===== config.mk =====
export PLATFORM = asap7
export DESIGN_NAME = ecc_ram_port_arbiter
export DESIGN_NICKNAME = d
export VERILOG_FILES = /design/src/rtl/ecc_ram_pkg.sv /design/src/rtl/rr_arb2.sv /design/src/rtl/ecc_ram_port_arbiter.sv
export SDC_FILE = /design/constraint.sdc
export NUM_CORES = 1
export LEC_CHECK = 0
export BUFFER_PORTS_ARGS = -buffer_cell BUFx2_ASAP7_75t_R
export CORE_UTILIZATION = 45
export CORNER = BC
export CTS_CLUSTER_SIZE = 28
export DETAILED_ROUTE_END_ITERATION = 8
export PLACE_DENSITY_LB_ADDON = 0.1
export SLEW_MARGIN = 25
export SYNTH_ARGS = -nofsm -noshare
export SYNTH_HDL_FRONTEND = slang
export SYNTH_HIERARCHICAL = 1
export SYNTH_MINIMUM_KEEP_SIZE = 0
export SYNTH_SLANG_ARGS = --single-unit

===== constraint.sdc =====
# times in ps, capacitances in fF
create_clock -name clk -period 390 [get_ports clk]
set_input_delay 19.5 -clock clk [delete_from_list [all_inputs] [get_ports clk]]
set_output_delay 19.5 -clock clk [all_outputs]
set_load 2 [all_outputs]

===== src/rtl/ecc_ram_pkg.sv =====
// rtl/ecc_ram_pkg.sv - shared types and helpers for the ECC RAM port arbiter
//
// Contents:
//   req_op_t       selected request (we, addr, wdata), sized to the widest supported port
//   scrub_state_t  background scrubber states
//   depthOf()      word count of a RAM with the given address width
package ecc_ram_pkg;

  // Ceiling widths for req_op_t; instances narrow these with width casts.
  localparam int unsigned REQ_ADDR_MAX_W = 16;
  localparam int unsigned REQ_DATA_MAX_W = 64;

  typedef struct packed {
    logic                      we;
    logic [REQ_ADDR_MAX_W-1:0] addr;
    logic [REQ_DATA_MAX_W-1:0] wdata;
  } req_op_t;

  typedef enum logic [2:0] {
    IDLE,
    SCRUB_RD,
    SCRUB_WAIT,
    SCRUB_CHK,
    SCRUB_WB
  } scrub_state_t;

  function automatic int unsigned depthOf(input int unsigned addrWidth);
    return 32'd1 << addrWidth;
  endfunction

endpackage


===== src/rtl/rr_arb2.sv =====
// rtl/rr_arb2.sv - two-way round-robin arbiter, pointer moves only on a handshake
//
// Ports:
//   clk     clock
//   rstn    synchronous active-low reset (requester 0 wins the first tie)
//   enable  0 forces grant to zero
//   valid   per-requester request valid
//   grant   one-hot or zero; a grant is a handshake since it implies valid
module rr_arb2 (
  input  logic       clk,
  input  logic       rstn,
  input  logic       enable,
  input  logic [1:0] valid,
  output logic [1:0] grant
);

  // Index of the requester granted on the most recent handshake.
  logic lastGrant;

  always_comb begin
    grant = 2'b00;
    if (enable) begin
      unique case (valid)
        2'b01:   grant = 2'b01;
        2'b10:   grant = 2'b10;
        2'b11:   grant = lastGrant ? 2'b01 : 2'b10;
        default: grant = 2'b00;
      endcase
    end
  end

  always_ff @(posedge clk) begin
    if (!rstn) begin
      lastGrant <= 1'b1;
    end else if (|grant) begin
      lastGrant <= grant[1];
    end
  end

endmodule


===== src/rtl/ecc_ram_port_arbiter.sv =====
// rtl/ecc_ram_port_arbiter.sv - shares one ECC RAM port between two requesters
//
// Ports:
//   clk, rstn                          clock, synchronous active-low reset
//   req_valid/ready/we/addr/wdata      two packed requesters, handshake on valid&ready
//   rsp_valid/id/rdata/err             one pulse per completed read, in issue order
//   ram_en/we/addr/din                 registered RAM port drive
//   ram_dout/ram_err                   RAM decoded data and error flag, one cycle after a read
//   err_cnt                            saturating count of reads that returned ram_err
//   scrub_busy                         background scrubber owns the RAM port
// Build option: ECC_SCRUB_EN adds the idle-time scrubber; otherwise scrub_busy is 0.
module ecc_ram_port_arbiter
  import ecc_ram_pkg::*;
#(
  parameter int DATA_WIDTH     = 8,
  parameter int ADDR_WIDTH     = 3,
  parameter int ERR_CNT_W      = 8,
  parameter int SCRUB_INTERVAL = 16
) (
  input  logic                    clk,
  input  logic                    rstn,
  input  logic [1:0]              req_valid,
  output logic [1:0]              req_ready,
  input  logic [1:0]              req_we,
  input  logic [2*ADDR_WIDTH-1:0] req_addr,
  input  logic [2*DATA_WIDTH-1:0] req_wdata,
  output logic                    rsp_valid,
  output logic                    rsp_id,
  output logic [DATA_WIDTH-1:0]   rsp_rdata,
  output logic                    rsp_err,
  output logic                    ram_en,
  output logic                    ram_we,
  output logic [ADDR_WIDTH-1:0]   ram_addr,
  output logic [DATA_WIDTH-1:0]   ram_din,
  input  logic [DATA_WIDTH-1:0]   ram_dout,
  input  logic                    ram_err,
  output logic [ERR_CNT_W-1:0]    err_cnt,
  output logic                    scrub_busy
);

  logic       scrubBusy;
  logic       scrubIssueRd;
  logic       scrubIssueWb;
  logic [1:0] grant;
  logic       accept;
  logic       grantIdx;
  req_op_t    selOp;
  logic       issueId;
  logic       issueScrub;
  logic       rdPend;
  logic       rdId;
  logic       rdScrub;
  logic       readInFlight;

  rr_arb2 uArb (
    .clk    (clk),
    .rstn   (rstn),
    .enable (rstn & ~scrubBusy),
    .valid  (req_valid),
    .grant  (grant)
  );

  assign req_ready    = grant;
  assign accept       = |grant;
  assign grantIdx     = grant[1];
  assign readInFlight = (ram_en & ~ram_we) | rdPend;

  always_comb begin
    selOp       = '0;
    selOp.we    = grantIdx ? req_we[1] : req_we[0];
    selOp.addr  = REQ_ADDR_MAX_W'(grantIdx ? req_addr[2*ADDR_WIDTH-1:ADDR_WIDTH]
                                           : req_addr[ADDR_WIDTH-1:0]);
    selOp.wdata = REQ_DATA_MAX_W'(grantIdx ? req_wdata[2*DATA_WIDTH-1:DATA_WIDTH]
                                           : req_wdata[DATA_WIDTH-1:0]);
  end

  // RAM port drive. The scrubber and requesters never both want the port:
  // grants are blocked while the scrubber is busy.
  always_ff @(posedge clk) begin
    if (!rstn) begin
      ram_en     <= 1'b0;
      ram_we     <= 1'b0;
      ram_addr   <= '0;
      ram_din    <= '0;
      issueId    <= 1'b0;
      issueScrub <= 1'b0;
    end else begin
      ram_en     <= 1'b0;
      ram_we     <= 1'b0;
      issueScrub <= 1'b0;
      if (scrubIssueRd) begin
        ram_en     <= 1'b1;
        ram_addr   <= scrubAddrOut();
        issueScrub <= 1'b1;
      end else if (scrubIssueWb) begin
        ram_en     <= 1'b1;
        ram_we     <= 1'b1;
        ram_addr   <= scrubAddrOut();
        ram_din    <= ram_dout;
        issueScrub <= 1'b1;
      end else if (accept) begin
        ram_en   <= 1'b1;
        ram_we   <= selOp.we;
        ram_addr <= ADDR_WIDTH'(selOp.addr);
        ram_din  <= DATA_WIDTH'(selOp.wdata);
        issueId  <= grantIdx;
      end
    end
  end

  // Read tracking: rdPend marks the cycle in which ram_dout/ram_err belong to a read.
  always_ff @(posedge clk) begin
    if (!rstn) begin
      rdPend  <= 1'b0;
      rdId    <= 1'b0;
      rdScrub <= 1'b0;
    end else begin
      rdPend  <= ram_en & ~ram_we;
      rdId    <= issueId;
      rdScrub <= issueScrub;
    end
  end

  // Responses and error counting. Scrub reads count errors (this is the
  // only place err_cnt moves) but never raise rsp_valid.
  always_ff @(posedge clk) begin
    if (!rstn) begin
      rsp_valid <= 1'b0;
      rsp_id    <= 1'b0;
      rsp_rdata <= '0;
      rsp_err   <= 1'b0;
      err_cnt   <= '0;
    end else begin
      rsp_valid <= rdPend & ~rdScrub;
      if (rdPend && !rdScrub) begin
        rsp_id    <= rdId;
        rsp_rdata <= ram_dout;
        rsp_err   <= ram_err;
      end
      if (rdPend && ram_err && !(&err_cnt)) begin
        err_cnt <= err_cnt + 1'b1;
      end
    end
  end

`ifdef ECC_SCRUB_EN
  localparam int unsigned DEPTH  = depthOf(ADDR_WIDTH);
  localparam int          IDLE_W = $clog2(SCRUB_INTERVAL + 1);

  scrub_state_t          state;
  scrub_state_t          stateNext;
  logic [IDLE_W-1:0]     idleCnt;
  logic [ADDR_WIDTH-1:0] scrubAddr;
  logic                  goScrub;
  logic                  stepDone;

  function automatic logic [ADDR_WIDTH-1:0] scrubAddrOut();
    return scrubAddr;
  endfunction

  assign goScrub = (state == IDLE) && (req_valid == 2'b00) && !readInFlight &&
                   (idleCnt == IDLE_W'(SCRUB_INTERVAL - 1));

  // Idle counter holds (rather than clears) while a read drains.
  always_ff @(posedge clk) begin
    if (!rstn || state != IDLE || req_valid != 2'b00 || goScrub) begin
      idleCnt <= '0;
    end else if (!readInFlight) begin
      idleCnt <= idleCnt + 1'b1;
    end
  end

  always_ff @(posedge clk) begin
    if (!rstn) begin
      scrubAddr <= '0;
    end else if (stepDone) begin
      scrubAddr <= (scrubAddr == ADDR_WIDTH'(DEPTH - 1)) ? '0 : scrubAddr + 1'b1;
    end
  end

  always_ff @(posedge clk) begin
    if (!rstn) begin
      state <= IDLE;
    end else begin
      state <= stateNext;
    end
  end

  always_comb begin
    stateNext = state;
    unique case (state)
      IDLE:       if (goScrub) stateNext = SCRUB_RD;
      SCRUB_RD:   stateNext = SCRUB_WAIT;
      SCRUB_WAIT: stateNext = SCRUB_CHK;
      SCRUB_CHK:  stateNext = ram_err ? SCRUB_WB : IDLE;
      SCRUB_WB:   stateNext = IDLE;
      default:    stateNext = IDLE;
    endcase
  end

  // In SCRUB_CHK ram_dout/ram_err belong to the scrub read issued in SCRUB_RD.
  always_comb begin
    scrubBusy    = (state != IDLE);
    scrubIssueRd = (state == SCRUB_RD);
    scrubIssueWb = (state == SCRUB_CHK) && ram_err;
    stepDone     = ((state == SCRUB_CHK) && !ram_err) || (state == SCRUB_WB);
  end
`else
  logic unusedScrubCfg;

  function automatic logic [ADDR_WIDTH-1:0] scrubAddrOut();
    return '0;
  endfunction

  assign unusedScrubCfg = (SCRUB_INTERVAL < 4);
  assign scrubBusy      = 1'b0;
  assign scrubIssueRd   = 1'b0;
  assign scrubIssueWb   = 1'b0;
`endif

  assign scrub_busy = scrubBusy;

endmodule


After elaboration in Yosys (flattened, before gate mapping)
Cells that the tools add are included.

storage, ports and cells
  bits in registers = 36
  output and inout bits = 35
  word-level logic and storage cells = 32
  bits of input ports = 37

cells by class
  reduce and logical (&&, ||, !) cells = 6
  bitwise gates (word level) = 2
  equal/unequal tests = 3
  add/subtract/negate cells = 1
  muxes and demuxes = 7

operators with widths
  operator             number
  $add 8x1->8 const B  1
  $mux 8               1
  $reduce_and 8->1     1
  $pmux 2 s3           1
  $eq 2x2->1 const B   2
  $mux 2               2
  $mux 3               1
  $eq 2x1->1 const B   1
  $logic_and 1x1->1    2
  $mux 1               2
  $reduce_and 2->1     1
  $reduce_or 2->1      1
  $and 1x1->1          1
  $logic_not 1->1      1
  $not 1->1            1

Longest topological paths before layout
Gate-level depths: netlist of the first run.

  depth after elaboration = 5
  depth in mapped cells = 6
  mapped depth without buffers = 5

Modules after synthesis
Netlist of the first run, hierarchy kept.

modules (own cells, without submodules)
  module                sequential area each (um^2)  cells each  area each (um^2)  instances
  ecc_ram_port_arbiter  10.206                       187         22.701            1
  rr_arb2               0.292                        9           1.050             1

Worst setup path after synthesis of the first run
No wires, ideal clock.

  path kind = register -> register
  start point = reg uArb.lastGrant
  end point = reg ram_addr[0]
  path slack = 214.2 ps
  buffers on the path = 1
  period minus slack after synthesis = 175.8 ps
  library setup time = 10.1 ps
  cell stages (with the launch flop) = 7
  data arrival time = 165.7 ps
  cells stage by stage = DFFHQNx1 -> INVx2 -> OA211x2 -> BUFx2 -> AND2x2 -> OR3x1 -> OA211x2

on the way
  longest elaborated chain between the ends = 4

ends and longest elaborated chain
  element                 RTL line                     source
  from (decl)             rr_arb2.sv:18                logic lastGrant;
  from (signal assigned)  rr_arb2.sv:36                lastGrant <= grant[1];
  $mux 2                  rr_arb2.sv:26                2'b11: grant = lastGrant ? 2'b01 : 2'b10;
  $pmux 2 s3              rr_arb2.sv:23                unique case (valid)
  $mux 2                  rr_arb2.sv:22                if (enable) begin
  named net req_ready[0]  ecc_ram_port_arbiter.sv:23   output logic [1:0] req_ready,
  $reduce_or 2->1         ecc_ram_port_arbiter.sv:64   assign accept = |grant;
  to (signal assigned)    ecc_ram_port_arbiter.sv:93   ram_addr <= scrubAddrOut();
  to (signal assigned)    ecc_ram_port_arbiter.sv:98   ram_addr <= scrubAddrOut();
  to (signal assigned)    ecc_ram_port_arbiter.sv:104  ram_addr <= ADDR_WIDTH'(selOp.addr);
  to (decl)               ecc_ram_port_arbiter.sv:33   output logic [ADDR_WIDTH-1:0] ram_addr,

The timed path passes the listed nets, and every way through them passes these cells.
A chain may end at the register's enable or synchronous reset.

Worst setup path after layout of the first run
  start point = in rstn
  end point = out req_ready[0]

on the way
  longest elaborated chain between the ends = 1

ends and longest elaborated chain
  element      RTL line                    source
  from (decl)  ecc_ram_port_arbiter.sv:21  input logic rstn,
  $mux 2       rr_arb2.sv:22
  to (decl)    ecc_ram_port_arbiter.sv:23

No other way between the ends.

==> results.md, run 1 <==
- The first TritonRoute pass finished after 4 iterations.
- Summed over all layers, the global routing overflow is 0.
- The synthesized design contains 36 register bits.
- The startpoint identified for the worst register-to-register timing path is rdPend.
- In this run, the clock network consumes between 20% and 30% of the power.
- The TritonCTS clock tree is built.
- The DRC violation count after routing is 0.
- In the layout the commonest cells are BUFx2_ASAP7_75t_R (86), INVx1_ASAP7_75t_R (37), DFFHQNx1_ASAP7_75t_R (36).
- The worst-case setup margin in the final layout is roughly 190 ps.
- Net switching is approximately 26% of the power.
- The post-synthesis instance area is 23.8 µm².
- For hold timing, the worst endpoint is ram_we.
- The worst hold path cell count is 3.
- After detailed routing, the average wire length per cell comes to ~1.4 µm.
- The routed design has around 450 µm of wire.
- The worst reg2reg path depth is 4.
- Measured along the y axis, the die boundary spans 9.26 µm.
- The internal power of the cells totals 0.000206 W.
- Summed over all cells, the static leakage comes to 19.9 nW.
- The number of pins with negative max-slew slack in the final report is 0.
- The worst setup path is launched from a primary input.
- In this run, CTS created clock tree buffers numbering 5.
- The count of boundary I/O pins is 72.
- The final net count is 310.
- The ratio of total power to cell area is 8950 nW/µm².
- Of all nets on the critical path, the largest fanout is 40.
- The worst voltage drop across the vdd grid is approximately 0.0024 V.
- Entering global routing, the biggest net connects 41 pins.
- The floorplan has 26 rows.
- At the placement stage, the worst setup path has a slack of roughly 160 ps.
- The final-layout setup total negative slack is 0 ps.
- The final core area utilization is between 60% and 70%.
- The detail route stage leaves a number of antenna-violating nets equal to 0.
- For the worst setup path, the data arrival time is around 180 ps.
- At the end of routability-driven placement, the weighted congestion stood at 0.521.
- Across all register-to-register paths, the minimum setup slack is about 190 ps.
- The largest clock skew in the final design is ~2.5 ps.
- The flow ran to the end, and the final reports show no timing, DRC or antenna violations.
- Buffers placed on the I/O ports in this run total 70.
- The count of yosys warnings during synthesis is 33.
- The min-delay analysis places its worst path in the category primary input to flop.
- Leaving out fill and tap cells, the most frequent cell in the layout is BUFx2_ASAP7_75t_R.
- The share of total power dissipated in combinational logic is between 10% and 20%.
- After detailed routing, the wire length on M2 is ~170 µm.
- The wire length on M3 is 202 µm.
- The source-to-sink clock delay at the later pin of the worst-skew pair is ~37 ps.
- In this run, the number of DRC markers left after iteration 0 of detailed routing was a little over 50.
- The total track usage is about 6.6%.
- Sequential elements use 44.2% of the synthesized area.
- The final count of hold timing violations is 0.
- The number of global-route vias before repair was about 1800.
- The number of cells produced by synthesis is 196.
- Setup violations remaining at the end of the flow were counted as 0.
- Across the run, the number of max-cap violations was 0.
- The worst setup path is captured at a primary output.
- The critical path class is primary input to primary output.
- The post-synthesis cell type count is 23.
- The number of clock sinks is 36.
- The origin of the worst min-delay path is req_we[0].
- The headroom to the max-slew limit is 70.4%.
- The overall die area is between 80 and 90 µm².
- The routed design uses 45 µm of M4 wire.
- After clock tree synthesis, the clock-pin slew on the worst setup and hold paths is 24 ps.
- Data on the critical path is required at its endpoint by roughly 370 ps.
- The detailed-route via count is roughly 1800.
- The sequential share of power is 54.8%.
- The post-CTS repair timing setup buffer count is 0.
- The half-perimeter wire length after placement is between 300 and 400 µm.
- The area added between synthesis and finish is 30.4%.
- The initial core utilization is a little under half.
- The total nets after synthesis is between 200 and 250.
- The net switching power is just over 0.00007 W.
- The per-instance average area after synthesis is around 0.12 µm².
- The final critical delay including setup and external delays is 200 ps.
- Setup repair after global routing left no endpoint under its margin.
- Cells with a size suffix above 1 make up between 50 and 60% of the layout.
- In this run the standard cell core region covers roughly 51 µm².
- The die is about 9.3 µm wide.
- The endpoint identified for the worst register-to-register timing path is err_cnt[0].
- The number of levels in the clock H-tree is 2.
- For the pin with the worst max-slew slack, the measured transition is between 90 and 100 ps.
- The first global-routing pass estimated 735 µm of wire.
- Using the TritonRoute via totals, the vias-per-cell ratio works out to about 5.6.
- Derived from the worst setup path, the maximum achievable clock frequency is approximately 5000 MHz.
- The number of diodes added for antenna fixing is 0.
- The buffer type at the clock tree root is BUFx2_ASAP7_75t_R.
- The number of buffers between clock root and the deepest sink is 2.
- Of the available clock period, the critical path in the final layout requires between 50 and 60%.
[worst max-delay path by stage]
stage,from,endpoint,slack (ps),cells past startpoint
floorplan,uArb/lastGrant,ram_addr[0],214,6
CTS,rdPend,err_cnt[0],191,4
finish,rstn,req_ready[0],190,3
detailed placement,rstn,ram_addr[1],156,5
global route,rstn,req_ready[0],183,3
global placement,rstn,ram_addr[1],158,5
[cells in the mapped netlist (all sizes together)]
library cell  instances  area share [%]
OR3                  15             5.6
AND4                  3             1.3
AO21                  3             1.1
OR5                   2            0.98
XNOR2                 1            0.68
NOR2                 16             5.9
TIELO                 1            0.18
OR2                  11             4.1
OA21                  3             1.3
INV                  38             7.1
OA211                24              12
DFFHQN               36              44
AOI21                 1            0.49
BUF                  11             3.4
OR4                   1            0.43
AND3                  6             2.3
OAI21                 2            0.98
AND2                 17             6.3
NAND2                 5             2.1
[cell families (layout without fill, tap and decap cells)]
family	Yosys count	count (layout)	share of synthesized area, %
AOI/OAI and AO/OA	33	33	15.7
xor gates and xnor gates	1	1	0.675
buffers and inverters	49	126	10.4
DFF	36	36	44.2
other	1	1	0.184
and+or+nand+nor	76	76	28.9
[routing by layer]
metal,track usage [%],part of all wire [%],up-vias
M4,4.15,10,42
M1,-,-,781
M7,0,0,-
M6,0,0,0
M3,12.4,45,95
M5,3.21,7.3,0
M2,12.6,37,912
[repair_timing]
item | 4_1_cts | 5_1_grt
hold endpoints to repair | 11 | 0
hold buffers | 11 | 0
gates resized for setup | 0 | 0
[state kept, by name (all words and copies together) (netlist names), 3 cells and up]
signal and cells:
err_cnt 8, ram_din 8, rsp_rdata 8, ram_addr 3
[worst max-delay path, cell delays in order]
cell and delay, ps:
BUFx2_ASAP7_75t_R 41, OA211x2_ASAP7_75t_R 79, BUFx2_ASAP7_75t_R 30
[through the flow]
stage          instances  instance area, µm²  total power [W]  hold slack, ps
6_report             325                31.0         0.000277            5.24
5_1_grt              325                31.0         0.000285            4.13
4_1_cts              325                31.0         0.000279            4.39
3_5_place_dp         307                29.6         0.000207            36.4
3_3_place_gp         307                29.6         0.000206            35.5
2_1_floorplan        196                23.8         0.000189            20.4
[final cells by class]
class | instances | area, µm²
Tap cell | 52 | 1.52
Fill cell | 305 | 19.8
Multi-Input combinational cell | 110 | 10.7
Timing Repair Buffer | 81 | 5.90
Clock buffer | 7 | 0.598
Tie cell | 1 | 0.0437
Inverter | 38 | 1.68
Sequential cell | 36 | 10.5
[power groups by stage]
stage	Combinational, W	Clock (W)	Sequential [W]
5_1_grt	0.0000539	0.0000786	0.000152
3_3_place_gp	0.0000490	0	0.000157
4_1_cts	0.0000517	0.0000752	0.000152
2_1_floorplan	0.0000328	0	0.000157
3_5_place_dp	0.0000493	0	0.000157
6_report	0.0000513	0.0000740	0.000152
Note: power is estimated with default switching activity, not from simulation.
==> inputs of run 2 (changes only) <==
clock period = 170 ps   (was 390 ps; I/O delays follow)
==> run 2 against run 1 <==
Power grew 140%. Sequential power grew 130%. Non-clock buffer count grew 31. Hold slack lost 2.7 ps. Via count grew 10%. Clock skew grew 0.66 ps. Final area grew 8.9%. Clock power grew 130%. Sequential share of layout area shrank 2.8 points. Largest cell class unchanged.
==> results.md, run 2 (synthesis gave the netlist of run 1 again) <==
- The height of the die is slightly above 9 µm.
- The instance count on the critical path is 6.
- In the final routing, the length of wire on M2 measures about 180 µm.
- The core area is slightly above 50 µm².
- Leaving out fill and tap cells, the most frequent cell in the layout is BUFx2_ASAP7_75t_R.
- Across the run, the number of max-cap violations was 0.
- The total track usage is about 7.5%.
- The detailed-route via count is between 2000 and 2500.
- The number of buffers and inverters on the critical path is 2.
- The first detailed-routing pass ran for 3 iterations.
- In the layout the commonest cells are BUFx2_ASAP7_75t_R (100), INVx1_ASAP7_75t_R (37), DFFHQNx1_ASAP7_75t_R (36).
- Routability-driven placement finished with a final weighted congestion of ~0.53.
- The number of pins with negative max-slew slack in the final report is 0.
- The initial core utilization is a little under half.
- In the final layout, flip-flops and latches occupy around 10 µm².
- The worst setup path is captured at a flop.
- The largest clock skew in the final design is ~3.1 ps.
- The design internal power is 0.000488 W.
- The count of boundary I/O pins is just over 70.
- The clock share of power is roughly a quarter.
- The half-perimeter wire length after placement is 362 µm.
- Input and output buffers added on the ports amount to 70.
- In this run the worst setup path begins at uArb/lastGrant.
- The mean routed wirelength per cell is 1.42 µm.
- The path class of the lowest-slack min-delay path is primary input to flop.
- The headroom to the max-slew limit is 77.0%.
- Setup violations remaining at the end of the flow were counted as 0.
- The kind of start point of the critical path is a flop.
- Cells with a size suffix above 1 make up 59.0% of the layout.
- The worst path in the final design needs a cycle of around 170 ps, including I/O delays and setup.
- The die covers between 80 and 90 µm².
- The global-route M4 utilization is 4.91%.
- After detailed routing, the M3 layer carries 241 µm of wire.
- The cell total after placement is approximately 320.
- No sink is reached through more buffers than the 2 on the longest clock path.
- Data arrives at the worst endpoint at just over 200 ps.
- For the pin with the worst max-slew slack, the measured transition is 73.6 ps.
- The clock slew at the register clock pins of the worst setup and hold paths is around 23 ps.
- The static leakage power is between 20 and 25 nW.
- In this run the most critical hold path is launched from req_valid[0].
- Traced cell by cell, the critical path runs through INVx2, OA211x2, BUFx6f, AND2x2, OR3x1, OA211x2.
- The routed design has a little over 500 µm of wire.
- VDD sags by at most about 0.0046 V.
- The number of clock sinks is 36.
- Entering global routing, the biggest net connects 39 pins.
- In this run, flip-flops and latches consume between 50% and 60% of the power.
- The number of levels in the clock H-tree is 2.
- The remaining antenna violation count after routing is 0.
- The final core area utilization is approximately 66%.
- The ratio of total power to cell area is between 15000 and 20000 nW/µm².
- Of all nets on the critical path, the largest fanout is 8.
- The source-to-sink clock delay at the later pin of the worst-skew pair is 38 ps.
- Dividing the detail-routed via count by the number of cells gives 5.66.
- The setup slack at placement is -3.91 ps.
- The worst reg2reg path depth is 6.
- The global-route wire length before repair is just over 800 µm.
- The number of global-route vias before repair is 1964.
- Setup repair after global routing left no endpoint under its margin.
- The width of the die is between 9 and 10 µm.
- The M3 track demand over resource is 14.6%.
- The buffer type at the clock tree root is BUFx2_ASAP7_75t_R.
- The multi-input combinational cells in the finished layout cover a total of 10.7 µm².
- The M2 demand-to-capacity share in global routing is approximately 14%.
- Once layout is complete, the cells apart from fillers number roughly 360.
- For this design, the slowest cell found on the critical path is DFFHQNx1_ASAP7_75t_R.
- In the post-route analysis, the smallest setup slack over all paths is ~4.4 ps.
- The post-route fraction of the period consumed by the critical path is ~97%.
- The required time at the worst-slack endpoint is 208 ps.
- The sum of overflow across all layers after global routing is 0.
- The kind of cell with the highest combined delay along the critical path is compound AO/OA/AOI/OAI gates.
- Net switching is between 20% and 30% of the power.
- The worst hold path cell count is 3.
- From synthesis to final layout, the design area changed by 41.9%.
- The detailed router finished its first iteration with 33 violations.
- The run finished with clean final reports.
- The final count of hold timing violations was 0.
- TritonCTS built the clock tree.
- After floorplanning, the core was divided into 26 placement rows.
- The most numerous cell type found on the critical path is OA211x2_ASAP7_75t_R.
- The final net count is 341.
- The net switching power is between 0.00015 and 0.0002 W.
- Based on the critical path, the design can be clocked at up to ~6000 MHz.
- The setup path with the least slack is of type flop to flop.
- For this run, design rule violations remaining after detail routing come to 0.
- In the final layout, the registers with the most flip-flops are err_cnt (8), ram_din (8), rsp_rdata (8).
- Wire segments on M4 add up to approximately 54 µm in the final route.
- The filler cell count in the final layout is between 200 and 300.
- The number of diodes added for antenna fixing is 0.
- For this run, the slowest stage of the critical path takes roughly 45 ps.
- The most utilized layer in the global route result is M3.
- The part of the power in combinational logic is between 20% and 30%.
- The launch instance of the worst register-to-register path is uArb/lastGrant.
- The CTS buffer count is 5.
==> run 2: changes by cell type in the layout (fill, tap and decap cells not counted) <==
cell | before | now
BUFx3_ASAP7_75t_R | 0 | 16
BUFx4f_ASAP7_75t_R | 2 | 1
BUFx2_ASAP7_75t_R | 86 | 100
BUFx6f_ASAP7_75t_R | 0 | 3
==> run 2: final cells by class <==
cell class | count | area share [%]
timing repair buffer | 112 | 25.6
clock buffer | 8 | 1.86
inverter | 38 | 4.97
multi-input combinational | 110 | 31.8
sequential | 36 | 31.1
tie | 1 | 0.130
tap | 52 | 4.50
==> run 2: power by group through the flow <==
stage                     combinational (W)  clock (W)  sequential (W)
final                              0.000138   0.000172        0.000347
after detailed placement           0.000122          0        0.000360
after CTS                          0.000134   0.000174        0.000347
after global placement             0.000122          0        0.000360
after floorplan                   0.0000759          0        0.000359
after global routing               0.000143   0.000184        0.000348
==> run 2: timing repair <==
item                                   CTS  global route
setup buffers                            2             1
setup endpoints to repair                1             2
endpoints found under the hold margin   12             3
pin swaps                                1             2
resized for setup                        0             1
hold buffers                            20             3
==> run 2: routing by layer <==
layer,up-vias,part of all wire (%)
M7,-,0
M6,0,0
M5,0,5.5
M4,44,11
M3,127,47
M2,1004,36
M1,844,-
==> run 2: per-stage QoR <==
stage	setup TNS (ps)	total power [W]	hold slack, ps	instance area (µm²)
after floorplan	0	0.000435	9.45	23.8
after global placement	-9.18	0.000482	30.7	31.0
after detailed placement	-23.6	0.000482	30.8	31.0
after CTS	0	0.000656	0.0137	33.3
after global routing	0	0.000676	0.751	33.7
final	0	0.000658	2.57	33.7
==> run 2: worst register-to-register path, stage delays in order, from the launching register on <==
cell	delay, ps
DFFHQNx1_ASAP7_75t_R	45
INVx2_ASAP7_75t_R	7
OA211x2_ASAP7_75t_R	32
BUFx6f_ASAP7_75t_R	21
AND2x2_ASAP7_75t_R	16
OR3x1_ASAP7_75t_R	19
OA211x2_ASAP7_75t_R	26
==> run 2: worst paths after layout <==
kind / endpoint / slack, ps
max: ram_addr[0] / 4
min: uArb/lastGrant / 3
max reg2reg: ram_addr[0] / 4
min reg2reg: rdPend / 35
==> inputs of run 3 (changes only) <==
SYNTH_HIERARCHICAL = default   (was 1)
SYNTH_MINIMUM_KEEP_SIZE = default   (was 0)
==> run 3 against run 2 <==
Hold slack better by 1.7 ps. Final area is 3.0% lower. Count of clock-buffer cells in the layout is 1 lower. Cell count is 3.1% lower. Sequential cell count stayed put. Power is 3.5% higher. Synthesized cell count is 0.51% lower. Core utilization is 1.5 points lower. Clock power is 8% higher. First-iteration DRC count is 36% lower. Critical endpoint is now err_cnt[7]. Largest cell class is now flip-flops and latches.
==> results.md, run 3 <==
- The run finished with clean final reports.
- The number of pins with negative max-slew slack in the final report is 0.
- Once layout is complete, the utilization of the core stands at 64.8%.
- The worst reg2reg path endpoint is err_cnt[7].
- In the final layout, flip-flops and latches occupy between 10 and 15 µm².
- The multi-input logic area is approximately 10 µm².
- Summing over every cut layer, the via total after detailed routing is 1960.
- The number of detailed-routing iterations run before antenna repair is 3.
- Among all flip-flop cells after synthesis, the most frequent one is DFFHQNx1_ASAP7_75t_R.
- The required time at the worst-slack endpoint is ~200 ps.
- The layer flagged by global routing as most heavily used is M2.
- The highest net fanout along the worst path is 6.
- By area the synthesized netlist is led by DFFHQNx1_ASAP7_75t_R (45%), OA21x2_ASAP7_75t_R (9.1%), INVx1_ASAP7_75t_R (7.4%).
- Measured in cells, the most critical reg-to-reg path has a length of 4.
- Counting along the longest clock path gives a buffer depth of 2.
- The main combinational cell family by area after synthesis is compound AO/OA/AOI/OAI gates.
- The per-instance average area after synthesis is about 0.12 µm².
- The total nets after synthesis is 232.
- For this run, design rule violations remaining after detail routing come to 0.
- The M2 demand-to-capacity share in global routing is between 10% and 20%.
- Global routing consumed, on the M3 layer, 14.2% of the routing resources.
- For this run the aggregate overflow at the end of global routing stands at 0.
- The top cell types in the final layout, fill and taps aside, are BUFx2_ASAP7_75t_R (96), INVx1_ASAP7_75t_R (39), DFFHQNx1_ASAP7_75t_R (36).
- In the final layout, the registers with the most flip-flops are err_cnt (8), ram_din (8), rsp_rdata (8).
- Summing the areas of all compound-gate instances in the mapped netlist gives approximately a quarter of the synthesized area.
- 0 antenna diodes ended up in the layout.
- The CTS buffer count is 5.
- In this run the cell area measured after placement is 30.5 µm².
- The final net count is around 330.
- Summing the areas of all xor and xnor instances in the mapped netlist gives 0% of the synthesized area.
- The ratio of total power to cell area is 20800 nW/µm².
- In the synthesized netlist the async set-or-reset flop fraction comes to 0%.
- The largest clock skew in the final design is roughly 1.7 ps.
- The count of yosys warnings during synthesis is 1.
- The global-route wire length before repair is between 800 and 900 µm.
- Cells with a size suffix above 1 make up 54.4% of the layout.
- The post-CTS repair timing setup buffer count is 0.
- Setup slack closes at between 10 and 15 ps.
- The top-area cell type share of the netlist area is 44.6%.
- After synthesis the netlist holds a flip-flop and latch count of 36.
- The placer's final routability congestion estimate is ~0.53.
- Summed over all instances, the cell type with the most area after synthesis is DFFHQNx1_ASAP7_75t_R.
- The wire length after detailed routing is approximately 480 µm.
- The setup path with the least slack is of type flop to flop.
- The source-to-sink clock delay at the later pin of the worst-skew pair is roughly 37 ps.
- The detailed router's first-iteration violation count is 21.
- Summing the areas of all and, or, nand and nor instances in the mapped netlist gives about a fifth of the synthesized area.
- The H-tree was split into 2 levels.
- The count of boundary I/O pins is 72.
- In this run the core area contains 26 standard-cell rows.
- The tree built by TritonCTS fans out to 36 sinks.
- The count of maximum capacitance violations is 0.
- The post-synthesis instance area is ~24 µm².
- The maximum number of pins on one net before global-route repair is 25.
- The worst hold path begins at rstn.
- For this design the static power due to leakage is around 21 nW.
- The TritonCTS clock tree is built.
- Static timing analysis puts the maximum clock frequency at 6270 MHz.
- The initial utilization of the core area, before any placement, comes to roughly 47%.
- The internal reg-to-reg setup slack is 11 ps.
- The core area is 50.4 µm².
- The remaining antenna violation count after routing is 0.
- The cell total after placement is 319.
- The total track usage is 7.36%.
- The final critical delay including setup and external delays is roughly 160 ps.
- The number of global-route vias before repair is around 2000.
- The cell count after synthesis came out at between 150 and 200.
- Setup violations remaining at the end of the flow were counted as 0.
- Dividing the detail-routed wire length by the instance count gives between 1 and 1.5 µm.
- The buffer type at the clock tree root is BUFx2_ASAP7_75t_R.
- The die covers between 80 and 90 µm².
- Data arrives at the worst endpoint at 188 ps.
- The launch instance of the worst register-to-register path is err_cnt[4].
- Clock-pin slew was measured on the worst setup and hold paths at 23 ps.
- The width of the die is about 9 µm.
- After layout, the worst path uses 93.8% of the clock period.
- Setup repair after global routing left no endpoint under its margin.
- IR analysis of the VDD net gives a maximum drop of roughly 0.0045 V.
- The synthesized netlist contains 21 unique library cells.
- The detail-routed via count per cell is between 5 and 6.
- The final count of hold timing violations is 0.
- The quantity of I/O buffers inserted on ports is 70.
- The path with the worst hold slack has its endpoint at ram_din[0].
- The half-perimeter wire length after placement is 359 µm.
- The type of destination of the critical path is a flop.
- Measured against its own limit, the worst slew margin works out to between 80 and 90%.
- The area added between synthesis and finish is 39.0%.
- The most frequent standard cell in the layout excluding fill and tap cells is BUFx2_ASAP7_75t_R.
- Summed over all failing endpoints, the final setup total negative slack is 0 ps.
- The transition time at the pin with the least slew margin is around 46 ps.
- The kind of start point of the critical path is a flop.
- The height of the die is slightly above 9 µm.
- The setup slack at placement is ~12 ps.
- Global routing consumed, on the M4 layer, under 10% of the routing resources.
- The path class of the lowest-slack min-delay path is primary input to flop.
- The worst hold path was traced through 3 stages.
- With fillers left out, the area of the finished cells amounts to 32.7 µm².
- INVx1_ASAP7_75t_R is the most common cell in the netlist.
- Sorting the synthesized cells by how often they occur yields INVx1_ASAP7_75t_R (40), DFFHQNx1_ASAP7_75t_R (36), OA21x2_ASAP7_75t_R (21).
- The count of cells in the finished layout, fillers not included, comes to around 350.
- The adder and majority gate portion of the synthesized area is 0%.
- The register area share after synthesis is between 40% and 50%.
- The filler cell count in the final layout is approximately 300.
==> run 3: kinds of logic (layout without fill, tap and decap cells) <==
| logic type | Yosys count | count (layout) |
|---|---|---|
| AO/OA/AOI/OAI | 57 | 57 |
| buffers and inverters | 52 | 151 |
| AND/OR/NAND/NOR | 49 | 49 |
| flip-flops | 36 | 36 |
| other | 1 | 1 |
==> run 3: worst max-delay path by stage <==
stage | end | startpoint | cells after the start | slack (ps)
final | err_cnt[7] | err_cnt[4] | 4 | 11
after global routing | req_ready[1] | uArb.lastGrant | 4 | 4
after CTS | req_ready[0] | uArb.lastGrant | 4 | 0.8
after detailed placement | err_cnt[6] | err_cnt[4] | 4 | 12
after global placement | err_cnt[6] | err_cnt[4] | 4 | 12
after floorplan | err_cnt[7] | err_cnt[4] | 4 | 4
==> run 3: metal layers <==
| layer | wire length [µm] | share of wire, % |
|---|---|---|
| M5 | 25 | 5.2 |
| M7 | 0 | 0 |
| M3 | 215 | 45 |
| M6 | 0 | 0 |
| M2 | 187 | 39 |
| M4 | 50 | 10 |
==> run 3: worst max-delay path, cell delays in order (launching register included) <==
cell and delay (ps):
DFFHQNx1_ASAP7_75t_R 41, OR3x2_ASAP7_75t_R 27, OR5x2_ASAP7_75t_R 48, OR3x1_ASAP7_75t_R 25, AOI21x1_ASAP7_75t_R 9
==> run 3: area by class of cell <==
class	count	area share (%)
flip-flops and latches	36	32.1
clock buffers	7	2.05
tie cells	1	0.134
repair buffers	104	23.8
inverters	40	5.40
well taps	52	4.64
multi-input cells	106	31.8
==> run 3: timing repair <==
item                                   CTS  global route
hold buffers                            20             0
gates resized for setup                  1             1
setup endpoints to repair                1             1
endpoints found under the hold margin   15             0
==> run 3: through the flow <==
stage	power, W	hold slack [ps]
3_5_place_dp	0.000496	23.1
4_1_cts	0.000685	1.94
3_3_place_gp	0.000496	22.7
5_1_grt	0.000701	2.55
2_1_floorplan	0.000449	10.8
6_report	0.000680	4.22
==> run 3: where the power goes <==
group | switching, W | internal, W | total (W)
clock | 0.0000997 | 0.0000867 | 0.000186
combinational | 0.0000645 | 0.0000803 | 0.000145
sequential | 0.00000707 | 0.000342 | 0.000349
